<file path="src/rtl/pipeline_pkg.sv">
// pipeline_pkg: shared forwarding-select, register and stage-entry constants
package pipeline_pkg;
    localparam logic [1:0] FWD_RF  = 2'b00;
    localparam logic [1:0] FWD_EX  = 2'b01;
    localparam logic [1:0] FWD_MEM = 2'b10;
    localparam logic [1:0] FWD_WB  = 2'b11;
    localparam logic [4:0] REG_X0  = 5'd0;
    localparam int         STAGE_W = 7;
endpackage

</file>
<file path="src/rtl/dest_stage_reg.sv">
// dest_stage_reg: one {dest, rf_en, load} tracking register with bubble insertion
module dest_stage_reg
    import pipeline_pkg::*;
(
    input  logic               clk,
    input  logic               reset,
    input  logic               bubble,
    input  logic [STAGE_W-1:0] entry_in,
    output logic [STAGE_W-1:0] entry_out
);
    logic [STAGE_W-1:0] entry_d, entry_q;

    // a bubble replaces the incoming entry with an all-zero (no-write) entry
    always_comb entry_d = bubble ? '0 : entry_in;

    // stage register; reset discards whatever is in flight
    always_ff @(posedge clk) entry_q <= reset ? '0 : entry_d;

    assign entry_out = entry_q;
endmodule

</file>
<file path="src/rtl/forwarding_pipeline_tracker.sv">
// forwarding_pipeline_tracker: EX/MEM/WB destination tracking, bubble count and operand forwarding mux
module forwarding_pipeline_tracker
    import pipeline_pkg::*;
#(
    parameter int DATA_W = 32,
    parameter int CNT_W  = 32
) (
    input  logic              clk,
    input  logic              reset,
    input  logic [4:0]        id_rd,
    input  logic              id_rf_enable,
    input  logic              id_load_instruction,
    input  logic              id_valid,
    input  logic              nop_signal,
    input  logic              flush,
    input  logic [1:0]        pa_selector,
    input  logic [1:0]        pb_selector,
    input  logic [DATA_W-1:0] id_pa,
    input  logic [DATA_W-1:0] id_pb,
    input  logic [DATA_W-1:0] ex_result,
    input  logic [DATA_W-1:0] mem_result,
    input  logic [DATA_W-1:0] wb_result,
    output logic [4:0]        ex_destination,
    output logic [4:0]        mem_destination,
    output logic [4:0]        wb_destination,
    output logic              ex_rf_enable,
    output logic              mem_rf_enable,
    output logic              wb_rf_enable,
    output logic              ex_load_instruction,
    output logic [DATA_W-1:0] pa_operand,
    output logic [DATA_W-1:0] pb_operand,
    output logic [CNT_W-1:0]  bubble_count
);
    logic [STAGE_W-1:0] id_entry, ex_entry, mem_entry, wb_entry;
    logic               ex_bubble, counted;
    logic [CNT_W-1:0]   bubble_count_d, bubble_count_q;
    logic               unused_wb_load;

    // x0 is tracked as a non-writer so it can never be forwarded
    always_comb begin
        id_entry  = {id_rd, id_rf_enable && (id_rd != REG_X0), id_load_instruction};
        ex_bubble = nop_signal | flush | ~id_valid;
        counted   = nop_signal | flush;
    end

    dest_stage_reg u_ex  (.clk(clk), .reset(reset), .bubble(ex_bubble), .entry_in(id_entry),  .entry_out(ex_entry));
    dest_stage_reg u_mem (.clk(clk), .reset(reset), .bubble(1'b0),      .entry_in(ex_entry),  .entry_out(mem_entry));
    dest_stage_reg u_wb  (.clk(clk), .reset(reset), .bubble(1'b0),      .entry_in(mem_entry), .entry_out(wb_entry));

    // saturating count of hazard/flush bubbles; idle ID slots are not counted
    always_comb bubble_count_d = (counted && bubble_count_q != '1) ? bubble_count_q + 1'b1 : bubble_count_q;

    // bubble counter register
    always_ff @(posedge clk) bubble_count_q <= reset ? '0 : bubble_count_d;

    // operand forwarding mux, same selection for A and B
    always_comb begin
        pa_operand = pa_selector == FWD_EX  ? ex_result  :
                     pa_selector == FWD_MEM ? mem_result :
                     pa_selector == FWD_WB  ? wb_result  : id_pa;
        pb_operand = pb_selector == FWD_EX  ? ex_result  :
                     pb_selector == FWD_MEM ? mem_result :
                     pb_selector == FWD_WB  ? wb_result  : id_pb;
    end

    assign {ex_destination, ex_rf_enable, ex_load_instruction} = ex_entry;
    assign {mem_destination, mem_rf_enable} = mem_entry[STAGE_W-1:1];
    assign {wb_destination, wb_rf_enable, unused_wb_load} = wb_entry;
    assign bubble_count = bubble_count_q;
endmodule
</file>
<file path="config.mk">
export PLATFORM = asap7
export DESIGN_NAME = forwarding_pipeline_tracker
export DESIGN_NICKNAME = d
export VERILOG_FILES = /design/src/rtl/pipeline_pkg.sv /design/src/rtl/dest_stage_reg.sv /design/src/rtl/forwarding_pipeline_tracker.sv
export SDC_FILE = /design/constraint.sdc
export NUM_CORES = 1
export LEC_CHECK = 0
export ABC_AREA = 1
export BUFFER_PORTS_ARGS = -buffer_cell BUFx2_ASAP7_75t_R
export CORE_UTILIZATION = 51
export CORNER = WC
export CTS_BUF_LIST = BUFx4_ASAP7_75t_R
export DETAILED_ROUTE_END_ITERATION = 7
export PLACE_DENSITY = 0.85
export SLEW_MARGIN = 20
export SYNTH_ARGS = -nofsm -noshare
export SYNTH_HDL_FRONTEND = slang
export SYNTH_HIERARCHICAL = 1
export SYNTH_MINIMUM_KEEP_SIZE = 0
export SYNTH_SLANG_ARGS = --single-unit
</file>
<file path="constraint.sdc">
# times in ps, capacitances in fF
create_clock -name clk -period 505 [get_ports clk]
set_input_delay 50.5 -clock clk [delete_from_list [all_inputs] [get_ports clk]]
set_output_delay 50.5 -clock clk [all_outputs]
set_load 10 [all_outputs]
</file>
==> impl_metrics.env, run 1 <==
export IMPL_detailedPlace_worstSlack_ps=52.5
export IMPL_final_critical_path_setup_slack_ps=44.5
export IMPL_share_of_layout_cells_above_drive_strength_1_pct=46.8
export IMPL_reported_max_cap_violation_count=0
export IMPL_ctsRootBufferMaster="BUFx4"
export IMPL_path_max_fanout=21
export IMPL_finalWirelength_microns=2430
export IMPL_pwr_share_clk_pct=16.9
export IMPL_cts_repair_resized=0
export IMPL_critical_path_max_stage_delay_ps=105
export IMPL_timing_critical_path_from_type="flip-flop"
export IMPL_drcViolationCount=0
export IMPL_crit_type="reg -> reg"
export IMPL_power_net_switching_uw=131
export IMPL_drt_m2_wl_microns=719
export IMPL_p_int_uw=167
export IMPL_postSynthAreaPerCell_sq_um=0.115
export IMPL_worstPathArrival_ps=527
export IMPL_num_io_pins=291
export IMPL_final_count_of_pins_violating_max_slew=0
export IMPL_cts_path_max_buffers=2
export IMPL_antennaDiodeCount=0
export IMPL_die_area_sq_um=214
export IMPL_chipWidth_microns=14.6
export IMPL_routedWlPerCell_microns=2.26
export IMPL_final_period_util_pct=91.2
export IMPL_effective_utilization_at_floorplan_pct=52.1
export IMPL_seq_power_share_pct=31.8
export IMPL_timing_fmax_mhz=2170
export IMPL_m4_length_microns=417
export IMPL_hold_path_cell_count=4
export IMPL_run_status="finished clean"
export IMPL_vias_per_cell=7.07
export IMPL_clkLatencyLatePin_ps=88
export IMPL_tritoncts_num_buffers=5
export IMPL_layoutNonFillerInstCount=1076
export IMPL_grt_overflow_total=0
export IMPL_critical_path_cell_chain="NOR2x1 > NAND2x2 > NOR2x2 > NAND2x2 > INVx1 > NAND2x2 > AOI21x1 > NOR2x2"
export IMPL_worstHoldStart="id_rf_enable"
export IMPL_endpoints_failing_setup=0
export IMPL_regToRegEndpoint="bubble_count[28]"
export IMPL_global_route_wire_length_before_repair_microns=3610
export IMPL_path_common_cell="NAND2x2"
export IMPL_place_congestion=0.625
export IMPL_route_m3_wl_microns=1140
export IMPL_synth_area_sq_um=81.4
export IMPL_maxSlewHeadroom_pct=22.3
export IMPL_hold_path_class="in -> reg"
export IMPL_worstMarginPinSlew_ps=249
export IMPL_final_net_count=1159
export IMPL_area_added_between_synthesis_and_finish_pct=27.0
export IMPL_yosysWarnings=35
export IMPL_clk_pin_slew_worst_paths_ps=45
export IMPL_syn_instance_count=708
export IMPL_buffer_ports_inserted=290
export IMPL_reg2reg_from="bubble_count[16]"
export IMPL_htreeDepth=2
export IMPL_post_dp_hpwl_microns=1960
export IMPL_comb_power_share_pct=51.3
export IMPL_crit_buf_inv=1
export IMPL_required_ps=572
export IMPL_p_per_area_nw_per_um2=2890
export IMPL_cts_post_setup_buffers_inserted=0
export IMPL_timing_hold_worst_endpoint="u_ex/entry_out[1]"
export IMPL_detail_route_first_pass_iterations=4
export IMPL_final_setup_tns_ps=0
export IMPL_die_height_microns=14.6
export IMPL_cts_hold_buffers=6
export IMPL_via_count=7602
export IMPL_critical_path_slowest_cell="DFFHQNx1"
export IMPL_vias_in_the_first_global_route=6932
export IMPL_power_leakage_uw=1.18
export IMPL_rsz0062_at_grt="no"
export IMPL_clock_skew_final_ps=7.61
export IMPL_r2r_cells=8
export IMPL_core_region_area_sq_um=156
export IMPL_finalHoldViolations=0
export IMPL_vdd_ir_drop_max_v=0.00116
export IMPL_grt_use_total_pct=13.1
export IMPL_floorplan_rows=46
export IMPL_tritoncts="done"
export IMPL_crit_family="simple AND/OR/NAND/NOR gates"
export IMPL_drt_initial_drc_count=157
export IMPL_clkSinkCount=51
export IMPL_ff2ff_setup_slack_ps=45
export IMPL_critical_path_capture_point_type="flip-flop"
export IMPL_ant_nets=0
export IMPL_switching_share_pct=43.9
export IMPL_grt_max_degree=33
export IMPL_period_needed_ps=460
export IMPL_placed_cells=1062
worst max path at each step:
stage | depth (start not counted) | start | end
final | 8 | bubble_count[16] | bubble_count[28]
after global placement | 8 | bubble_count[16] | bubble_count[28]
after detailed placement | 8 | bubble_count[16] | bubble_count[28]
after CTS | 7 | bubble_count[6] | bubble_count[28]
after global routing | 8 | bubble_count[16] | bubble_count[28]
after floorplan | 8 | bubble_count[2] | bubble_count[28]
registers in the layout, summed over array words and instances (netlist names):
name and count:
bubble_count 32, u_ex/entry_out 7, u_mem/entry_out 6, u_wb/entry_out 6
worst min-delay path: cells and delay by family:
kind | cells | cell delay (ps)
AO/OA/AOI/OAI | 1 | 23
AND/OR/NAND/NOR | 1 | 16
buffers and inverters | 2 | 39
metrics by stage:
| step | hold WS (ps) | util, % | instance area, sq um | power (uW) |
|---|---|---|---|---|
| floorplan | 63.9 | - | 81.5 | 212 |
| global placement | 85.0 | 65.4 | 102 | 250 |
| detailed placement | 86.0 | 65.4 | 102 | 251 |
| CTS | 14.9 | 66.2 | 103 | 299 |
| global route | 14.4 | 66.2 | 103 | 306 |
| finish | 15.5 | 66.2 | 103 | 299 |
metal layers:
layer  share of wire [%]  track usage (%)
M7                     0                0
M6                     0                0
M5                   6.4             3.82
M4                    17             4.99
M3                    47             27.2
M2                    30             27.7
area by class of cell:
type	count	area (sq um)
flip-flops and latches	51	14.9
fillers	865	52.9
well taps	92	2.68
multi-input cells	483	56.0
clock inverters	3	0.292
tie cells	2	0.0875
repair buffers	315	23.4
inverters	125	5.53
clock buffers	5	0.510
cells in the final DEF (no fill, tap or decap):
cell,instances
AO22x1,32
INVx3,1
NOR2x2,17
NAND3x1,10
AO21x1,72
AND4x1,1
OAI21x1,56
INVx2,3
AND3x1,35
BUFx5,2
INVx6,2
OA21x2,14
AND2x2,14
INVx1,122
DFFHQNx1,51
TIELOx1,2
NOR3x1,4
BUFx3,4
NOR2x1,74
BUFx4,5
NAND2x1,47
OA22x2,64
NOR3x2,19
BUFx2,305
BUFx6f,4
OR4x1,1
NAND2x2,7
AOI21x1,16
power groups by stage:
stage / logic, uW / registers, uW / clock network [uW]
3_3_place_gp: 151 / 99.3 / 0
3_5_place_dp: 152 / 99.3 / 0
5_1_grt: 157 / 95.2 / 53.3
2_1_floorplan: 112 / 99.4 / 0
4_1_cts: 153 / 95.1 / 50.9
6_report: 153 / 95.1 / 50.4
Note: power is estimated with default switching activity, not from simulation.
==> run 2, diff against run 1 <==
- CORE_ASPECT_RATIO: not set -> 1.1
- CORE_MARGIN: not set -> 1
- PLACE_DENSITY: 0.85 -> 0.86
==> run 2 against run 1 <==
Register-to-register slack got worse by 3 ps. Non-clock buffer count increased by 3. Power is 0.16% higher. Utilization up 0.67 points.
==> impl_metrics.env, run 2 (synthesized netlist as in run 1, its figures left out) <==
export IMPL_global_route_wire_length_before_repair_microns=3650
export IMPL_htreeDepth=2
export IMPL_tritoncts="done"
export IMPL_rsz0062_at_grt="no"
export IMPL_routedWlPerCell_microns=2.24
export IMPL_detail_route_first_pass_iterations=4
export IMPL_vias_in_the_first_global_route=7053
export IMPL_final_setup_tns_ps=0
export IMPL_period_needed_ps=464
export IMPL_worstMarginPinSlew_ps=191
export IMPL_most_used_cells_in_the_layout_excluding_fill_and_tap_cells="303 x BUFx2, 122 x INVx1, 74 x NOR2x1"
export IMPL_vias_per_cell=7.12
export IMPL_final_period_util_pct=91.8
export IMPL_pwr_share_clk_pct=16.9
export IMPL_core_region_area_sq_um=155
export IMPL_clock_skew_final_ps=7.78
export IMPL_grt_overflow_total=0
export IMPL_run_status="finished clean"
export IMPL_reg2reg_from="bubble_count[22]"
export IMPL_multiInputGateArea_sq_um=56.0
export IMPL_mostFrequentLayoutCell="BUFx2"
export IMPL_cts_repair_resized=0
export IMPL_switching_share_pct=43.8
export IMPL_seq_power_share_pct=31.8
export IMPL_cts_hold_buffers=6
export IMPL_ant_nets=0
export IMPL_num_io_pins=291
export IMPL_share_of_layout_cells_above_drive_strength_1_pct=47.0
export IMPL_p_per_area_nw_per_um2=2880
export IMPL_critPathLaunch="bubble_count[22]"
export IMPL_tritoncts_num_buffers=5
export IMPL_power_net_switching_uw=131
export IMPL_drcViolationCount=0
export IMPL_maxSlewHeadroom_pct=40.4
export IMPL_floorplan_rows=48
export IMPL_timing_fmax_mhz=2160
export IMPL_clkSinkCount=51
export IMPL_die_height_microns=15.3
export IMPL_final_count_of_pins_violating_max_slew=0
export IMPL_endpoints_failing_setup=0
export IMPL_clkLatencyLatePin_ps=88
export IMPL_effective_utilization_at_floorplan_pct=52.4
export IMPL_reported_max_cap_violation_count=0
export IMPL_layout_filler_cells=844
export IMPL_largest_register_ff_count=32
export IMPL_post_dp_hpwl_microns=1940
export IMPL_grt_use_total_pct=13.2
export IMPL_timing_critical_path_from_type="flip-flop"
export IMPL_p_int_uw=167
export IMPL_chipWidth_microns=14.0
export IMPL_die_area_sq_um=214
export IMPL_required_ps=570
export IMPL_critical_path_slowest_cell="DFFHQNx1"
export IMPL_worstPathArrival_ps=528
export IMPL_drt_initial_drc_count=190
export IMPL_worstHoldStart="id_rf_enable"
export IMPL_vdd_ir_drop_max_v=0.00125
export IMPL_grt_max_degree=41
export IMPL_power_leakage_uw=1.19
export IMPL_cts_post_setup_buffers_inserted=0
export IMPL_via_count=7708
export IMPL_finalHoldViolations=0
export IMPL_area_added_between_synthesis_and_finish_pct=27.5
export IMPL_critical_path_cell_chain="NOR2x1 > NAND2x1 > NOR2x2 > NAND2x2 > INVx1 > NAND2x2 > BUFx6f > AOI21x1 > NOR2x1"
export IMPL_ctsRootBufferMaster="BUFx4"
export IMPL_path_max_fanout=13
export IMPL_buffer_ports_inserted=290
export IMPL_hold_path_class="in -> reg"
export IMPL_antennaDiodeCount=0
export IMPL_finalWirelength_microns=2430
export IMPL_critical_path_capture_point_type="flip-flop"
export IMPL_final_net_count=1162
export IMPL_clk_pin_slew_worst_paths_ps=49
export IMPL_place_congestion=0.625
export IMPL_comb_power_share_pct=51.3
export IMPL_critical_path_max_stage_delay_ps=102
export IMPL_report_power_total_uw=299
export IMPL_cts_path_max_buffers=2
export IMPL_ff_latch_area_sq_um=14.9
export IMPL_crit_type="reg -> reg"
[run 2: changes by cell type in the layout (fill, tap and decap cells not counted), sizes merged]
| cell | change |
|---|---|
| BUF | +3 |
[run 2: area by class of cell]
type | count | area share [%]
multi-input combinational | 483 | 54.0
timing repair buffer | 318 | 22.8
sequential | 51 | 14.3
inverter | 125 | 5.32
tap | 96 | 2.70
clock buffer | 5 | 0.492
clock inverter | 3 | 0.281
tie | 2 | 0.0843
[run 2: power by group through the flow]
stage | clock, uW | combinational, uW | sequential [uW]
2_1_floorplan | 0 | 112 | 99.4
5_1_grt | 53.6 | 158 | 95.2
3_5_place_dp | 0 | 152 | 99.3
4_1_cts | 51.2 | 153 | 95.1
3_3_place_gp | 0 | 151 | 99.3
6_report | 50.6 | 154 | 95.1
[run 2: stage by stage]
| stage | cell area (sq um) | hold slack (ps) | worst slack (ps) | util (%) | cells |
|---|---|---|---|---|---|
| after floorplan | 81.5 | 63.9 | 71.0 | - | 709 |
| after global routing | 104 | 18.8 | 24.7 | 66.8 | 1083 |
| after detailed placement | 102 | 86.2 | 50.7 | 65.9 | 1067 |
| after CTS | 104 | 12.5 | 43.1 | 66.7 | 1081 |
| final | 104 | 19.5 | 41.3 | 66.8 | 1083 |
| after global placement | 102 | 86.5 | 60.8 | 65.9 | 1067 |
[run 2: worst paths after layout]
path	cells past startpoint	slack [ps]	to
worst max register to register	9	41	bubble_count[26]
worst min-delay path	4	20	u_ex/entry_out[1]
worst max-delay path	9	41	bubble_count[26]
worst min register to register	1	87	bubble_count[23]
[run 2: per-layer routing]
metal | routed length [microns] | share of wire, % | track usage (%)
M6 | 0 | 0 | 0
M5 | 153 | 6.3 | 4.12
M7 | 0 | 0 | 0
M4 | 437 | 18 | 5.39
M2 | 745 | 31 | 28.4
M3 | 1090 | 45 | 26.3
[run 2: critical path: cells and delay by family (launching register included)]
family                 cells  cell delay [ps]
DFF                        1              102
AOI/OAI and AO/OA          1               21
buffers and inverters      2               83
and+or+nand+nor            6              232
==> run 3, diff against run 2 <==
- CORE_UTILIZATION: 51 -> 55
- HOLD_SLACK_MARGIN: not set -> 6.0
- PLACE_DENSITY: 0.86 -> 0.91
- clock period: 505 -> 570 ps (I/O delays scaled with it)
==> run 3 against run 2 <==
Clock power fell by 11%. Power fell by 11%. Clock-buffer cell count did not move. Design area fell by 0.70%. Register-to-register slack improved by 17 ps. Sequential cell count did not move. First-iteration DRC count fell by 36%. Global-route usage rose by 1.4 points. Die area fell by 6.3%. Setup slack improved by 17 ps. Largest cell class unchanged. Non-clock buffer count fell by 6.
==> impl_metrics.env, run 3 (synthesized netlist as in run 1, its figures left out) <==
export IMPL_effective_utilization_at_floorplan_pct=56.7
export IMPL_cts_post_setup_buffers_inserted=0
export IMPL_die_area_sq_um=201
export IMPL_grt_overflow_total=0
export IMPL_final_setup_tns_ps=0
export IMPL_crit_family="simple AND/OR/NAND/NOR gates"
export IMPL_period_needed_ps=512
export IMPL_largest_register_ff_count=32
export IMPL_critical_path_capture_point_type="flip-flop"
export IMPL_critical_path_slowest_cell="DFFHQNx1"
export IMPL_grt_use_total_pct=14.5
export IMPL_floorplan_rows=46
export IMPL_clock_skew_final_ps=6.00
export IMPL_final_count_of_pins_violating_max_slew=0
export IMPL_power_leakage_uw=1.17
export IMPL_finalHoldViolations=0
export IMPL_rsz0062_at_grt="no"
export IMPL_critical_path_max_stage_delay_ps=111
export IMPL_routedWlPerCell_microns=2.32
export IMPL_drcViolationCount=0
export IMPL_mostFrequentLayoutCell="BUFx2"
export IMPL_timing_fmax_mhz=1950
export IMPL_chipWidth_microns=13.6
export IMPL_final_net_count=1156
export IMPL_final_period_util_pct=89.8
export IMPL_drt_initial_drc_count=121
export IMPL_finalWirelength_microns=2490
export IMPL_most_used_cells_in_the_layout_excluding_fill_and_tap_cells="306 x BUFx2, 122 x INVx1, 74 x NOR2x1"
export IMPL_timing_critical_path_from_type="flip-flop"
export IMPL_crit_buf_inv=1
export IMPL_clk_pin_slew_worst_paths_ps=47
export IMPL_htreeDepth=2
export IMPL_vias_in_the_first_global_route=6989
export IMPL_p_per_area_nw_per_um2=2570
export IMPL_hold_path_class="in -> reg"
export IMPL_post_dp_hpwl_microns=1970
export IMPL_reported_max_cap_violation_count=0
export IMPL_layoutNonFillerInstCount=1073
export IMPL_ctsRootBufferMaster="BUFx4"
export IMPL_cts_repair_resized=0
export IMPL_cts_hold_buffers=6
export IMPL_place_congestion=0.648
export IMPL_buffer_ports_inserted=290
export IMPL_vias_per_cell=7.19
export IMPL_share_of_layout_cells_above_drive_strength_1_pct=46.7
export IMPL_vdd_ir_drop_max_v=0.00116
export IMPL_worstMarginPinSlew_ps=248
export IMPL_required_ps=637
export IMPL_layout_filler_cells=743
export IMPL_core_region_area_sq_um=144
export IMPL_clkLatencyLatePin_ps=88
export IMPL_die_height_microns=14.8
export IMPL_cts_path_max_buffers=2
export IMPL_run_status="finished clean"
export IMPL_ant_nets=0
export IMPL_maxSlewHeadroom_pct=22.5
export IMPL_placed_cells=1059
export IMPL_clkSinkCount=51
export IMPL_area_added_between_synthesis_and_finish_pct=26.6
export IMPL_critical_path_cell_chain="NOR2x1 > NAND2x2 > NOR2x2 > NAND2x2 > NOR2x2 > BUFx2 > OAI21x1 > NOR2x1"
export IMPL_tritoncts="done"
export IMPL_tritoncts_num_buffers=5
export IMPL_path_max_fanout=31
export IMPL_detail_route_first_pass_iterations=4
export IMPL_worstPathArrival_ps=580
export IMPL_global_route_wire_length_before_repair_microns=3700
export IMPL_endpoints_failing_setup=0
export IMPL_grt_max_degree=33
export IMPL_num_io_pins=291
export IMPL_crit_type="reg -> reg"
export IMPL_antennaDiodeCount=0
export IMPL_via_count=7719
[run 3: cell count changes in the layout (fill, tap and decap cells not counted), sizes merged]
cell / before / now
INV: 128 / 127
BUF: 323 / 317
CKINVDC: 0 / 1
[run 3: cell type report]
| class | count | area [sq um] | area share (%) |
|---|---|---|---|
| clock inverter | 3 | 0.481 | 0.467 |
| multi-input combinational | 483 | 56.0 | 54.3 |
| tie | 2 | 0.0875 | 0.0849 |
| tap | 92 | 2.68 | 2.60 |
| inverter | 125 | 5.53 | 5.36 |
| timing repair buffer | 312 | 22.9 | 22.2 |
| clock buffer | 5 | 0.510 | 0.495 |
| sequential | 51 | 14.9 | 14.4 |
[run 3: routing by layer]
layer	track usage [%]	vias to the layer above	wire length, microns
M7	0	-	0
M6	0	0	0
M5	4.74	2	175
M4	6.27	168	439
M3	30.9	748	1190
M2	28.6	3907	690
M1	-	2894	-
[run 3: final timing paths]
kind	startpoint	end	slack (ps)	depth (start not counted)
max	bubble_count[15]	bubble_count[27]	58	8
min	id_rf_enable	u_ex/entry_out[1]	21	4
max reg2reg	bubble_count[15]	bubble_count[27]	58	8
min reg2reg	bubble_count[23]	bubble_count[23]	88	1
[run 3: worst register-to-register path, delay by kind of cell, from the launching register on]
family          cells  stage delay, ps
simple gates        6             271
flops               1             111
buf+inv             1              89
compound gates      1              21
[run 3: per-stage QoR]
stage	instance area, sq um	utilization (%)	hold slack [ps]	total power, uW	worst slack, ps
4_1_cts	103	71.8	22.1	264	65.5
6_report	103	71.8	21.0	265	57.9
2_1_floorplan	81.5	-	70.4	188	136
5_1_grt	103	71.8	21.5	270	37.8
3_3_place_gp	102	70.8	84.3	221	82.4
3_5_place_dp	102	70.8	88.0	222	73.3
[run 3: where the power goes]
part / internal [uW] / switching (uW)
sequential: 83.5 / 0.832
combinational: 48.7 / 85.8
clock: 15.0 / 30.0
